File: src/rtl/vga_timing_gen.sv
`default_nettype none
// ============================================================================
// Module   : vga_timing_gen
// Purpose  : VGA pixel/line counters with sync, blanking and start pulses.
//            Define VGA_SYNC_DELAY_EN to register hsync/vsync one extra clock.
// Revision : 1.0
// ============================================================================
module vga_timing_gen #(
  parameter int H_VIDEO = 640,
  parameter int H_FP    = 16,
  parameter int H_SYNC  = 96,
  parameter int H_BP    = 48,
  parameter int V_VIDEO = 480,
  parameter int V_FP    = 10,
  parameter int V_SYNC  = 2,
  parameter int V_BP    = 33
) (
  input  logic       clk_0,
  input  logic       rst,
  output logic [9:0] pixel_x,
  output logic [9:0] pixel_y,
  output logic       video_on,
  output logic       hsync,
  output logic       vsync,
  output logic       line_start,
  output logic       frame_start
);

  localparam int H_TOTAL = H_VIDEO + H_FP + H_SYNC + H_BP;
  localparam int V_TOTAL = V_VIDEO + V_FP + V_SYNC + V_BP;

  localparam logic [9:0] C_H_MAX      = 10'(H_TOTAL - 1);
  localparam logic [9:0] C_V_MAX      = 10'(V_TOTAL - 1);
  localparam logic [9:0] C_H_VIDEO    = 10'(H_VIDEO);
  localparam logic [9:0] C_V_VIDEO    = 10'(V_VIDEO);
  localparam logic [9:0] C_HS_START   = 10'(H_VIDEO + H_FP);
  localparam logic [9:0] C_HS_END     = 10'(H_VIDEO + H_FP + H_SYNC);
  localparam logic [9:0] C_VS_START   = 10'(V_VIDEO + V_FP);
  localparam logic [9:0] C_VS_END     = 10'(V_VIDEO + V_FP + V_SYNC);

  logic [9:0] h_q, h_d;
  logic [9:0] v_q, v_d;
  logic       h_wrap;
  logic       hsync_raw;
  logic       vsync_raw;

  always_comb begin
    h_wrap = (h_q == C_H_MAX);
    h_d    = h_wrap ? 10'd0 : h_q + 10'd1;
    v_d    = v_q;
    if (h_wrap) begin
      v_d = (v_q == C_V_MAX) ? 10'd0 : v_q + 10'd1;
    end
  end

  always_ff @(posedge clk_0) begin
    if (rst) begin
      h_q <= 10'd0;
      v_q <= 10'd0;
    end else begin
      h_q <= h_d;
      v_q <= v_d;
    end
  end

  // Sync windows are half-open: [START, END).
  always_comb begin
    hsync_raw = !((h_q >= C_HS_START) && (h_q < C_HS_END));
    vsync_raw = !((v_q >= C_VS_START) && (v_q < C_VS_END));
  end

  assign pixel_x     = h_q;
  assign pixel_y     = v_q;
  assign video_on    = (h_q < C_H_VIDEO) && (v_q < C_V_VIDEO);
  assign line_start  = (h_q == 10'd0);
  assign frame_start = (h_q == 10'd0) && (v_q == 10'd0);

`ifdef VGA_SYNC_DELAY_EN
  logic hsync_q;
  logic vsync_q;

  // Extra stage lines sync up with RGB registered one clock after the counters.
  always_ff @(posedge clk_0) begin
    if (rst) begin
      hsync_q <= 1'b1;
      vsync_q <= 1'b1;
    end else begin
      hsync_q <= hsync_raw;
      vsync_q <= vsync_raw;
    end
  end

  assign hsync = hsync_q;
  assign vsync = vsync_q;
`else
  assign hsync = hsync_raw;
  assign vsync = vsync_raw;
`endif

endmodule
`default_nettype wire

File: config.mk
export PLATFORM = asap7
export DESIGN_NAME = vga_timing_gen
export DESIGN_NICKNAME = d
export VERILOG_FILES = /design/src/rtl/vga_timing_gen.sv
export SDC_FILE = /design/constraint.sdc
export NUM_CORES = 1
export LEC_CHECK = 0
export BUFFER_PORTS_ARGS = -buffer_cell BUFx2_ASAP7_75t_R
export CAP_MARGIN = 20
export CORE_ASPECT_RATIO = 2
export CORE_MARGIN = 1.2
export CORE_UTILIZATION = 50
export CORNER = WC
export CTS_CLUSTER_SIZE = 8
export DETAILED_ROUTE_END_ITERATION = 7
export MAX_ROUTING_LAYER = M5
export PLACE_DENSITY = 0.75
export SLEW_MARGIN = 20
export SYNTH_ARGS = -nofsm -noshare
export SYNTH_HDL_FRONTEND = slang
export SYNTH_SLANG_ARGS = --single-unit
File: constraint.sdc
# times in ps, capacitances in fF
create_clock -name clk_0 -period 511 [get_ports clk_0]
set_clock_uncertainty 15 [all_clocks]
set_input_delay 25.55 -clock clk_0 [delete_from_list [all_inputs] [get_ports clk_0]]
set_output_delay 25.55 -clock clk_0 [all_outputs]
set_load 2 [all_outputs]
==> results of run 1 <==
-- through the flow --
stage	instances	setup slack, ps	utilization (%)
2_1_floorplan	136	57.0	-
5_1_grt	231	31.0	65.9
6_report	231	42.3	65.9
3_5_place_dp	224	47.9	64.1
4_1_cts	230	42.9	65.7
3_3_place_gp	224	54.5	64.1
-- logic make-up after synthesis --
logic type	after synthesis
and+or+nand+nor	66
buffers and inverters	31
DFF	20
AOI/OAI and AO/OA	17
xor gates and xnor gates	2
-- timing repair --
action | CTS | global route
endpoints found under the hold margin | 3 | 1
gates resized for setup | 0 | 0
hold buffers | 2 | 1
-- cell type report --
class                   count  area [um2]
flip-flops and latches     20        5.83
well taps                  58        1.69
repair buffers             41        3.00
inverters                  23        1.01
fillers                   188        10.7
multi-input cells          85        8.75
clock buffers               4       0.335
-- where the power goes --
group	switching [W]	internal, W
Combinational	0.00000337	0.00000313
Clock	0.0000111	0.00000750
Sequential	0.000000266	0.0000368
Total	0.0000147	0.0000474
-- per-layer routing --
| layer | vias to the layer above | GRT usage (%) | routed length [um] |
|---|---|---|---|
| M2 | 684 | 11.9 | 123 |
| M7 | - | - | 0 |
| M1 | 536 | - | - |
| M6 | 0 | - | 0 |
| M3 | 50 | 15.0 | 189 |
| M4 | 13 | 1.24 | 11 |
| M5 | 0 | 2.21 | 10 |
-- state kept, by name, summed over array words and instances (netlist names) --
register  cells
pixel_x      10
pixel_y      10
-- worst max-delay path by stage --
| stage | start | endpoint | slack, ps | cells after the start |
|---|---|---|---|---|
| 6_report | pixel_x[4]$_SDFF_PP0_ | pixel_y[0]$_SDFFE_PP0P_ | 42 | 5 |
| 5_1_grt | pixel_x[4]$_SDFF_PP0_ | pixel_y[0]$_SDFFE_PP0P_ | 31 | 5 |
| 4_1_cts | pixel_x[4]$_SDFF_PP0_ | pixel_y[0]$_SDFFE_PP0P_ | 43 | 5 |
| 3_5_place_dp | pixel_x[4]$_SDFF_PP0_ | pixel_y[7]$_SDFFE_PP0P_ | 48 | 5 |
| 3_3_place_gp | pixel_x[4]$_SDFF_PP0_ | pixel_y[7]$_SDFFE_PP0P_ | 55 | 5 |
| 2_1_floorplan | pixel_x[4]$_SDFF_PP0_ | pixel_y[9]$_SDFFE_PP0P_ | 57 | 5 |
-- worst max-delay path: stages, from the launching register on --
cell	delay, ps
DFFHQNx1	90
OR5x1	93
OR5x1	118
BUFx3	62
OR3x1	52
AOI21x1	20
-- synthesized netlist by cell type --
library cell  count  share of area (%)
OR5x1             4                2.9
BUFx2             5                2.2
BUFx5             1               0.71
BUFx6f            2                1.8
OR4x2             2                1.4
AO31x2            1                1.4
OR4x1             4                2.5
AND4x1            2                1.2
AO21x1            2                1.1
OR5x2             1               0.80
OR2x4             2                1.4
AND5x1            1               0.71
OA21x2            2                1.2
OR2x2             4                2.1
NAND3x1           2                2.0
XNOR2x2           1               0.98
AOI21x1           4                2.9
AND3x1           18                9.6
NOR3x1            1               0.98
XOR2x2            1               0.98
NOR2x1            2                1.1
NAND2x1           9                4.8
AND4x2            1               0.71
DFFHQNx1         20                 36
OAI21x1           8                5.7
OR3x1            11                5.9
INVx1            23                6.1
AND2x2            2                1.1
==> flow_summary.json, run 1 <==
{
  "hold_end": "pixel_y[9]$_SDFFE_PP0P_",
  "die_w_um": 6.44,
  "io_pins": 27,
  "synth_seq_cells": 20,
  "synth_xor_area_share_pct": 1.96,
  "cts_buffer_depth": 2,
  "hold_viol_final": 0,
  "ys_seq_area_share_pct": 35.7,
  "clk_pin_slew_ps": 55,
  "holdPathStages": 5,
  "layout_commonest_cell": "BUFx2",
  "min_from": "rst",
  "dr.pass1.iters": 3,
  "fin_setup_tns_ps": 0,
  "ant_nets": 0,
  "grt_use_total_pct": 8.30,
  "syn_area_per_cell_um2": 0.120,
  "place_congestion": 0.558,
  "synth_comb_area_leader": "simple AND/OR/NAND/NOR gates",
  "fmax_mhz": 2130,
  "drt-initial-drc-count": 41,
  "setup_viol": 0,
  "grt_setup_unrepaired": "no",
  "cts_sinks": 20,
  "die-area_um2": 67.6,
  "end_kind": "flip-flop",
  "hpwl_um": 278,
  "grt_pass1_wl_um": 564,
  "reg2reg_to": "pixel_y[0]$_SDFFE_PP0P_",
  "design_area_um2": 20.6,
  "h-tree-depth": 1,
  "ys_warn_count": 1,
  "row_count": 29,
  "power_w": 0.0000624,
  "portBuffers": 26,
  "post-route-period-util_pct": 91.7,
  "totalWireLength_um": 335,
  "cts_buffers": 3,
  "reg2reg_depth": 5,
  "core_um2": 31.3,
  "wire_per_inst_um": 1.45,
  "dpl_cell_area_um2": 20.1,
  "synth_fa_ha_area_share_pct": 0,
  "synth_compound_area_share_pct": 12.3,
  "die_y_um": 10.5,
  "synth_area_um2": 16.4,
  "cp_data_required_time_ps": 545,
  "tightest_slew_ps": 160,
  "drive_above_1_share_pct": 35.8,
  "grt_pass1_vias": 1332,
  "drc_errors": 0,
  "area_delta_synth_final_pct": 26.0,
  "cts_setup_buffers": 0,
  "clock-root-buffer": "BUFx2",
  "path_class": "flip-flop to flip-flop",
  "vias": 1283,
  "status": "finished, final reports clean",
  "whs_ps": 22.8,
  "cp_max_fo": 9,
  "diodes": 0,
  "maxSlewViolCount": 0,
  "grt_overflow_total": 0,
  "worst_setup_path_start_kind": "flip-flop",
  "grt_max_degree": 14,
  "p_per_area_nw_per_um2": 3030,
  "regToRegSetupSlack_ps": 42,
  "syn-num-nets": 138,
  "synth_simple_gate_area_share_pct": 39.2,
  "fin_nets": 176,
  "slew_headroom_pct": 50.0,
  "clk_latency_ps": 69,
  "post_drt_via_cell_ratio": 5.55,
  "cp.arrival_ps": 503,
  "mostFrequentLayoutCells": "43 x BUFx2, 23 x INVx1, 20 x DFFHQNx1",
  "cts_tree": "done",
  "fin_crit_ps": 469,
  "r2r_start": "pixel_x[4]$_SDFF_PP0_",
  "drv_cap": 0,
  "initial_utilization_pct": 52.3,
  "ir_drop_v": 0.000784,
  "p_leak_nw": 280,
  "worstHoldPathType": "primary input to flip-flop",
  "synthDistinctLibCells": 28,
  "netlist_instances": 136
}
(Power assumes the default switching activity.)
==> inputs of run 2 (changes only) <==
--- a/config.mk
+++ b/config.mk
@@ -7,14 +7,15 @@
 export LEC_CHECK = 0
 export BUFFER_PORTS_ARGS = -buffer_cell BUFx2_ASAP7_75t_R
 export CAP_MARGIN = 20
-export CORE_ASPECT_RATIO = 2
+export CELL_PAD_IN_SITES_DETAIL_PLACEMENT = 1
+export CELL_PAD_IN_SITES_GLOBAL_PLACEMENT = 2
 export CORE_MARGIN = 1.2
-export CORE_UTILIZATION = 50
+export CORE_UTILIZATION = 34
 export CORNER = WC
 export CTS_CLUSTER_SIZE = 8
 export DETAILED_ROUTE_END_ITERATION = 7
 export MAX_ROUTING_LAYER = M5
-export PLACE_DENSITY = 0.75
+export PLACE_DENSITY_LB_ADDON = 0.1
 export SLEW_MARGIN = 20
 export SYNTH_ARGS = -nofsm -noshare
 export SYNTH_HDL_FRONTEND = slang
==> flow_summary.json, run 2 (synthesis results as in run 1) <==
{
  "cts_setup_buffers": 0,
  "portBuffers": 26,
  "clk_pin_slew_ps": 55,
  "status": "finished, final reports clean",
  "place_congestion": 0.555,
  "pwr-share-comb_pct": 10.8,
  "post_drt_via_cell_ratio": 5.82,
  "initial_utilization_pct": 35.3,
  "setup_viol": 0,
  "grt_use_total_pct": 7.32,
  "design_area_um2": 20.4,
  "ir_drop_v": 0.000716,
  "drive_above_1_share_pct": 35.8,
  "cts_tree": "done",
  "whs_ps": 2.57,
  "path_class": "flip-flop to flip-flop",
  "grt_setup_unrepaired": "no",
  "row_count": 25,
  "post-route-period-util_pct": 90.6,
  "mostFrequentLayoutCells": "43 x BUFx2, 23 x INVx1, 20 x DFFHQNx1",
  "p_per_area_nw_per_um2": 3090,
  "placedCellCount": 217,
  "totalWireLength_um": 382,
  "clk_latency_ps": 70,
  "die_y_um": 9.34,
  "dr.pass1.iters": 3,
  "cp.arrival_ps": 498,
  "ant_nets": 0,
  "fin_crit_ps": 463,
  "drt-initial-drc-count": 7,
  "fillers": 329,
  "fin_nets": 176,
  "cts_buffers": 3,
  "vias": 1297,
  "diodes": 0,
  "grt_pass1_wl_um": 623,
  "cp_data_required_time_ps": 546,
  "swShare_pct": 24.4,
  "area_delta_synth_final_pct": 24.6,
  "end_kind": "flip-flop",
  "wire_per_inst_um": 1.71,
  "p_leak_nw": 280,
  "switching_power_w": 0.0000154,
  "grt_overflow_total": 0,
  "maxSlewViolCount": 0,
  "drv_cap": 0,
  "die_w_um": 9.34,
  "io_pins": 27,
  "clock-root-buffer": "BUFx2",
  "cts_buffer_depth": 2,
  "die-area_um2": 87.2,
  "h-tree-depth": 1,
  "core_um2": 46.3,
  "hold_viol_final": 0,
  "p_int_w": 0.0000474,
  "worstHoldPathType": "primary input to flip-flop",
  "p_clk_share_pct": 30.4,
  "drc_errors": 0,
  "tightest_slew_ps": 127,
  "fmax_mhz": 2160,
  "cts_sinks": 20,
  "cts_repair_resize_count": 0,
  "fin_setup_tns_ps": 0,
  "slew_headroom_pct": 60.2,
  "dpl_cell_area_um2": 19.9,
  "seqPwrFrac_pct": 58.7,
  "grt_max_degree": 13,
  "grt_pass1_vias": 1360,
  "cp_max_fo": 10,
  "hold_buffers": 2,
  "layout_commonest_cell": "BUFx2",
  "hpwl_um": 301,
  "fin_cells": 223,
  "worst_setup_path_start_kind": "flip-flop"
}
==> run 2: cell counts in the layout (fill, tap and decap cells not counted) <==
Identical to the previous run, type by type.
==> run 2: worst paths after layout <==
path	startpoint	end	slack, ps	cells after the start
worst max-delay path	pixel_x[4]$_SDFF_PP0_	pixel_y[0]$_SDFFE_PP0P_	48	5
worst min-delay path	rst	pixel_y[9]$_SDFFE_PP0P_	3	4
worst max register to register	pixel_x[4]$_SDFF_PP0_	pixel_y[0]$_SDFFE_PP0P_	48	5
worst min register to register	pixel_y[8]$_SDFFE_PP0P_	pixel_y[8]$_SDFFE_PP0P_	76	1
==> run 2: power by group through the flow <==
stage | clock network, W | logic [W] | registers [W]
global placement | 0 | 0.00000664 | 0.0000386
CTS | 0.0000195 | 0.00000688 | 0.0000370
global route | 0.0000208 | 0.00000721 | 0.0000371
floorplan | 0 | 0.00000377 | 0.0000390
detailed placement | 0 | 0.00000665 | 0.0000386
finish | 0.0000192 | 0.00000682 | 0.0000370
==> run 2: metal layers <==
metal / share of wire, % / wire length (um) / track usage [%] / up-vias
M7: 0 / 0 / - / -
M6: 0 / 0 / - / 0
M5: 2.9 / 11 / 1.94 / 0
M4: 4.7 / 18 / 1.54 / 16
M3: 51 / 195 / 11.8 / 57
M2: 41 / 156 / 11.9 / 688
M1: - / - / - / 536
==> run 2: cell type report <==
| class | count | area [um2] | share of cell area (%) |
|---|---|---|---|
| multi-input cells | 85 | 8.75 | 42.9 |
| flip-flops and latches | 20 | 5.83 | 28.6 |
| repair buffers | 41 | 3.00 | 14.7 |
| clock buffers | 4 | 0.335 | 1.65 |
| well taps | 50 | 1.46 | 7.15 |
| inverters | 23 | 1.01 | 4.94 |
==> run 2: worst max-delay path: stages (launching register included) <==
cell and delay, ps:
DFFHQNx1 90, OR5x1 81, OR5x1 124, BUFx2 63, OR3x1 50, AOI21x1 19
==> run 2: metrics by stage <==
step | setup slack (ps) | utilization [%] | total power [W]
global placement | 64.4 | 43.0 | 0.0000453
detailed placement | 56.6 | 43.0 | 0.0000453
finish | 48.1 | 44.0 | 0.0000630
CTS | 49.5 | 44.0 | 0.0000635
global route | 38.0 | 44.0 | 0.0000651
floorplan | 57.0 | - | 0.0000428
==> inputs of run 3 (changes only) <==
--- a/config.mk
+++ b/config.mk
@@ -5,13 +5,15 @@
 export SDC_FILE = /design/constraint.sdc
 export NUM_CORES = 1
 export LEC_CHECK = 0
+export ABC_AREA = 1
 export BUFFER_PORTS_ARGS = -buffer_cell BUFx2_ASAP7_75t_R
 export CAP_MARGIN = 20
 export CELL_PAD_IN_SITES_DETAIL_PLACEMENT = 1
 export CELL_PAD_IN_SITES_GLOBAL_PLACEMENT = 2
 export CORE_MARGIN = 1.2
-export CORE_UTILIZATION = 34
+export CORE_UTILIZATION = 36
 export CORNER = WC
+export CTS_BUF_LIST = BUFx4_ASAP7_75t_R
 export CTS_CLUSTER_SIZE = 8
 export DETAILED_ROUTE_END_ITERATION = 7
 export MAX_ROUTING_LAYER = M5
==> flow_summary.json, run 3 <==
{
  "worstHoldPathType": "primary input to flip-flop",
  "ys.flop_type": "DFFHQNx1",
  "tightest_slew_ps": 133,
  "initial_utilization_pct": 38.2,
  "wire_per_inst_um": 1.50,
  "grt_max_degree": 16,
  "status": "finished, final reports clean",
  "synth_top_cell_area_share_pct": 32.2,
  "seq_area_um2": 5.83,
  "ys_warn_count": 1,
  "synth_seq_cells": 20,
  "slew_headroom_pct": 58.5,
  "cts_repair_resize_count": 0,
  "place_ws_ps": 97.1,
  "drc_errors": 0,
  "design_area_um2": 21.6,
  "clk_pin_slew_ps": 35,
  "setup_viol": 0,
  "end_kind": "flip-flop",
  "synthDistinctLibCells": 26,
  "synth_simple_gate_area_share_pct": 40.9,
  "mostFrequentLayoutCells": "28 x INVx1, 27 x BUFx2, 20 x DFFHQNx1",
  "fin_nets": 184,
  "post-route-period-util_pct": 81.9,
  "post_drt_via_cell_ratio": 5.35,
  "grt_pass1_vias": 1285,
  "p_per_area_nw_per_um2": 2960,
  "portBuffers": 26,
  "synth_area_um2": 18.1,
  "crit_path_frequent_cell": "NOR2x2",
  "die_w_um": 9.49,
  "netlist_top_cells_count": "28 x INVx1, 20 x DFFHQNx1, 18 x NAND2x1",
  "fmax_mhz": 2390,
  "fillers": 322,
  "h-tree-depth": 1,
  "row_count": 25,
  "dpl_cell_area_um2": 21.2,
  "maxSlewViolCount": 0,
  "synthTopCellsByArea": "DFFHQNx1 32%, NAND2x1 8.7%, AOI21x1 7.7%, NOR2x1 7.3%, INVx1 6.8%",
  "ir_drop_v": 0.000864,
  "core_um2": 47.4,
  "grt_setup_unrepaired": "no",
  "synth_xor_area_share_pct": 2.66,
  "reg2reg_to": "pixel_x[9]$_SDFF_PP0_",
  "syn_area_per_cell_um2": 0.119,
  "hpwl_um": 290,
  "clk_latency_ps": 75,
  "clock-root-buffer": "BUFx4",
  "area_delta_synth_final_pct": 19.5,
  "crit_cells": 6,
  "crit_slowest_cell": "DFFHQNx1",
  "synth.largest_area_cell": "DFFHQNx1",
  "synth_comb_area_leader": "simple AND/OR/NAND/NOR gates",
  "netlist_instances": 152,
  "cp_data_required_time_ps": 551,
  "io_pins": 27,
  "die_y_um": 9.49,
  "cts_buffer_depth": 2,
  "cts_sinks": 20,
  "crit_buf_inv": 1,
  "crit_start": "pixel_x[0]$_SDFF_PP0_",
  "grt_overflow_total": 0,
  "cts_tree": "done",
  "cpPeakStageDelay_ps": 109,
  "path_class": "flip-flop to flip-flop",
  "vias": 1236,
  "drt-initial-drc-count": 7,
  "worst_setup_path_start_kind": "flip-flop",
  "r2r_start": "pixel_x[0]$_SDFF_PP0_",
  "syn-num-nets": 154,
  "cts_buffers": 3,
  "async_flop_share_pct": 0,
  "grt_use_total_pct": 6.58,
  "regToRegSetupSlack_ps": 93,
  "p_leak_nw": 280,
  "drive_above_1_share_pct": 30.9,
  "totalWireLength_um": 346,
  "diodes": 0,
  "reg2reg_depth": 6,
  "ant_nets": 0,
  "synth_fa_ha_area_share_pct": 0,
  "critical_path.endpoint": "pixel_x[9]$_SDFF_PP0_",
  "multi_input_area_um2": 10.4,
  "synth.most_common_cell": "INVx1",
  "ys_seq_area_share_pct": 32.2,
  "grt_pass1_wl_um": 583,
  "fin_setup_tns_ps": 0,
  "synth_compound_area_share_pct": 13.8,
  "place_congestion": 0.584,
  "dr.pass1.iters": 3,
  "worstPathCellList": "NOR2x2, NAND3x2, NOR3x2, NOR2x2, INVx3, AOI21x1",
  "cp_top_family": "simple AND/OR/NAND/NOR gates",
  "die-area_um2": 90.0,
  "layout_commonest_cell": "INVx1",
  "drv_cap": 0,
  "worst_slack_ps": 92.6,
  "cp.arrival_ps": 459,
  "fin_crit_ps": 418,
  "cp_max_fo": 15,
  "hold_viol_final": 0
}
run 3: kinds of logic after synthesis:
family | Yosys count
simple gates | 71
buf+inv | 35
compound gates | 23
flops | 20
xor+xnor | 3
run 3: report_power, final:
group	leakage [nW]	total, W	switching (W)	internal (W)
combinational	224	0.00000622	0.00000355	0.00000244
clock	5.66	0.0000205	0.0000117	0.00000872
sequential	50.9	0.0000373	0.000000530	0.0000368
run 3: stage by stage:
stage | cells | hold slack (ps) | util, % | power [W]
6_report | 231 | 14.6 | 45.6 | 0.0000640
3_3_place_gp | 226 | 77.1 | 44.7 | 0.0000450
5_1_grt | 231 | 17.3 | 45.6 | 0.0000659
3_5_place_dp | 226 | 79.0 | 44.7 | 0.0000450
4_1_cts | 231 | 15.0 | 45.6 | 0.0000647
2_1_floorplan | 152 | 60.1 | - | 0.0000436
run 3: worst min path at each step:
| stage | start | to | slack [ps] | cells past startpoint |
|---|---|---|---|---|
| global route | rst | pixel_y[8]$_SDFFE_PP0P_ | 17 | 4 |
| global placement | rst | pixel_y[0]$_SDFFE_PP0P_ | 77 | 3 |
| floorplan | rst | pixel_y[0]$_SDFFE_PP0P_ | 60 | 3 |
| finish | rst | pixel_y[1]$_SDFFE_PP0P_ | 15 | 4 |
| detailed placement | rst | pixel_y[1]$_SDFFE_PP0P_ | 79 | 3 |
| CTS | rst | pixel_y[1]$_SDFFE_PP0P_ | 15 | 4 |
run 3: tightest hold or removal path, cell delays in order:
cell	delay [ps]
BUFx2	19
BUFx2	40
AO21x1	30
NOR2x1	13
run 3: repair_timing:
item,CTS,global route
endpoints found under the hold margin,4,0
setup endpoints to repair,0,0
setup buffers,0,0
hold buffers,1,0
run 3: metal layers:
metal | wire length, um | GRT usage (%) | vias up | share of wire, %
M2 | 154 | 11.4 | 649 | 45
M4 | 16 | 1.37 | 16 | 4.6
M6 | 0 | - | 0 | 0
M3 | 156 | 9.71 | 43 | 45
M5 | 18 | 2.09 | 0 | 5.2
M7 | 0 | - | - | 0
M1 | - | - | 528 | -
run 3: final cells by class:
type                       instances  area share [%]
clock buffer                       3            1.42
tap                               50            6.74
inverter                          33            7.48
multi-input combinational         97            48.0
sequential                        20            27.0
timing repair buffer              27            9.10
clock inverter                     1           0.270
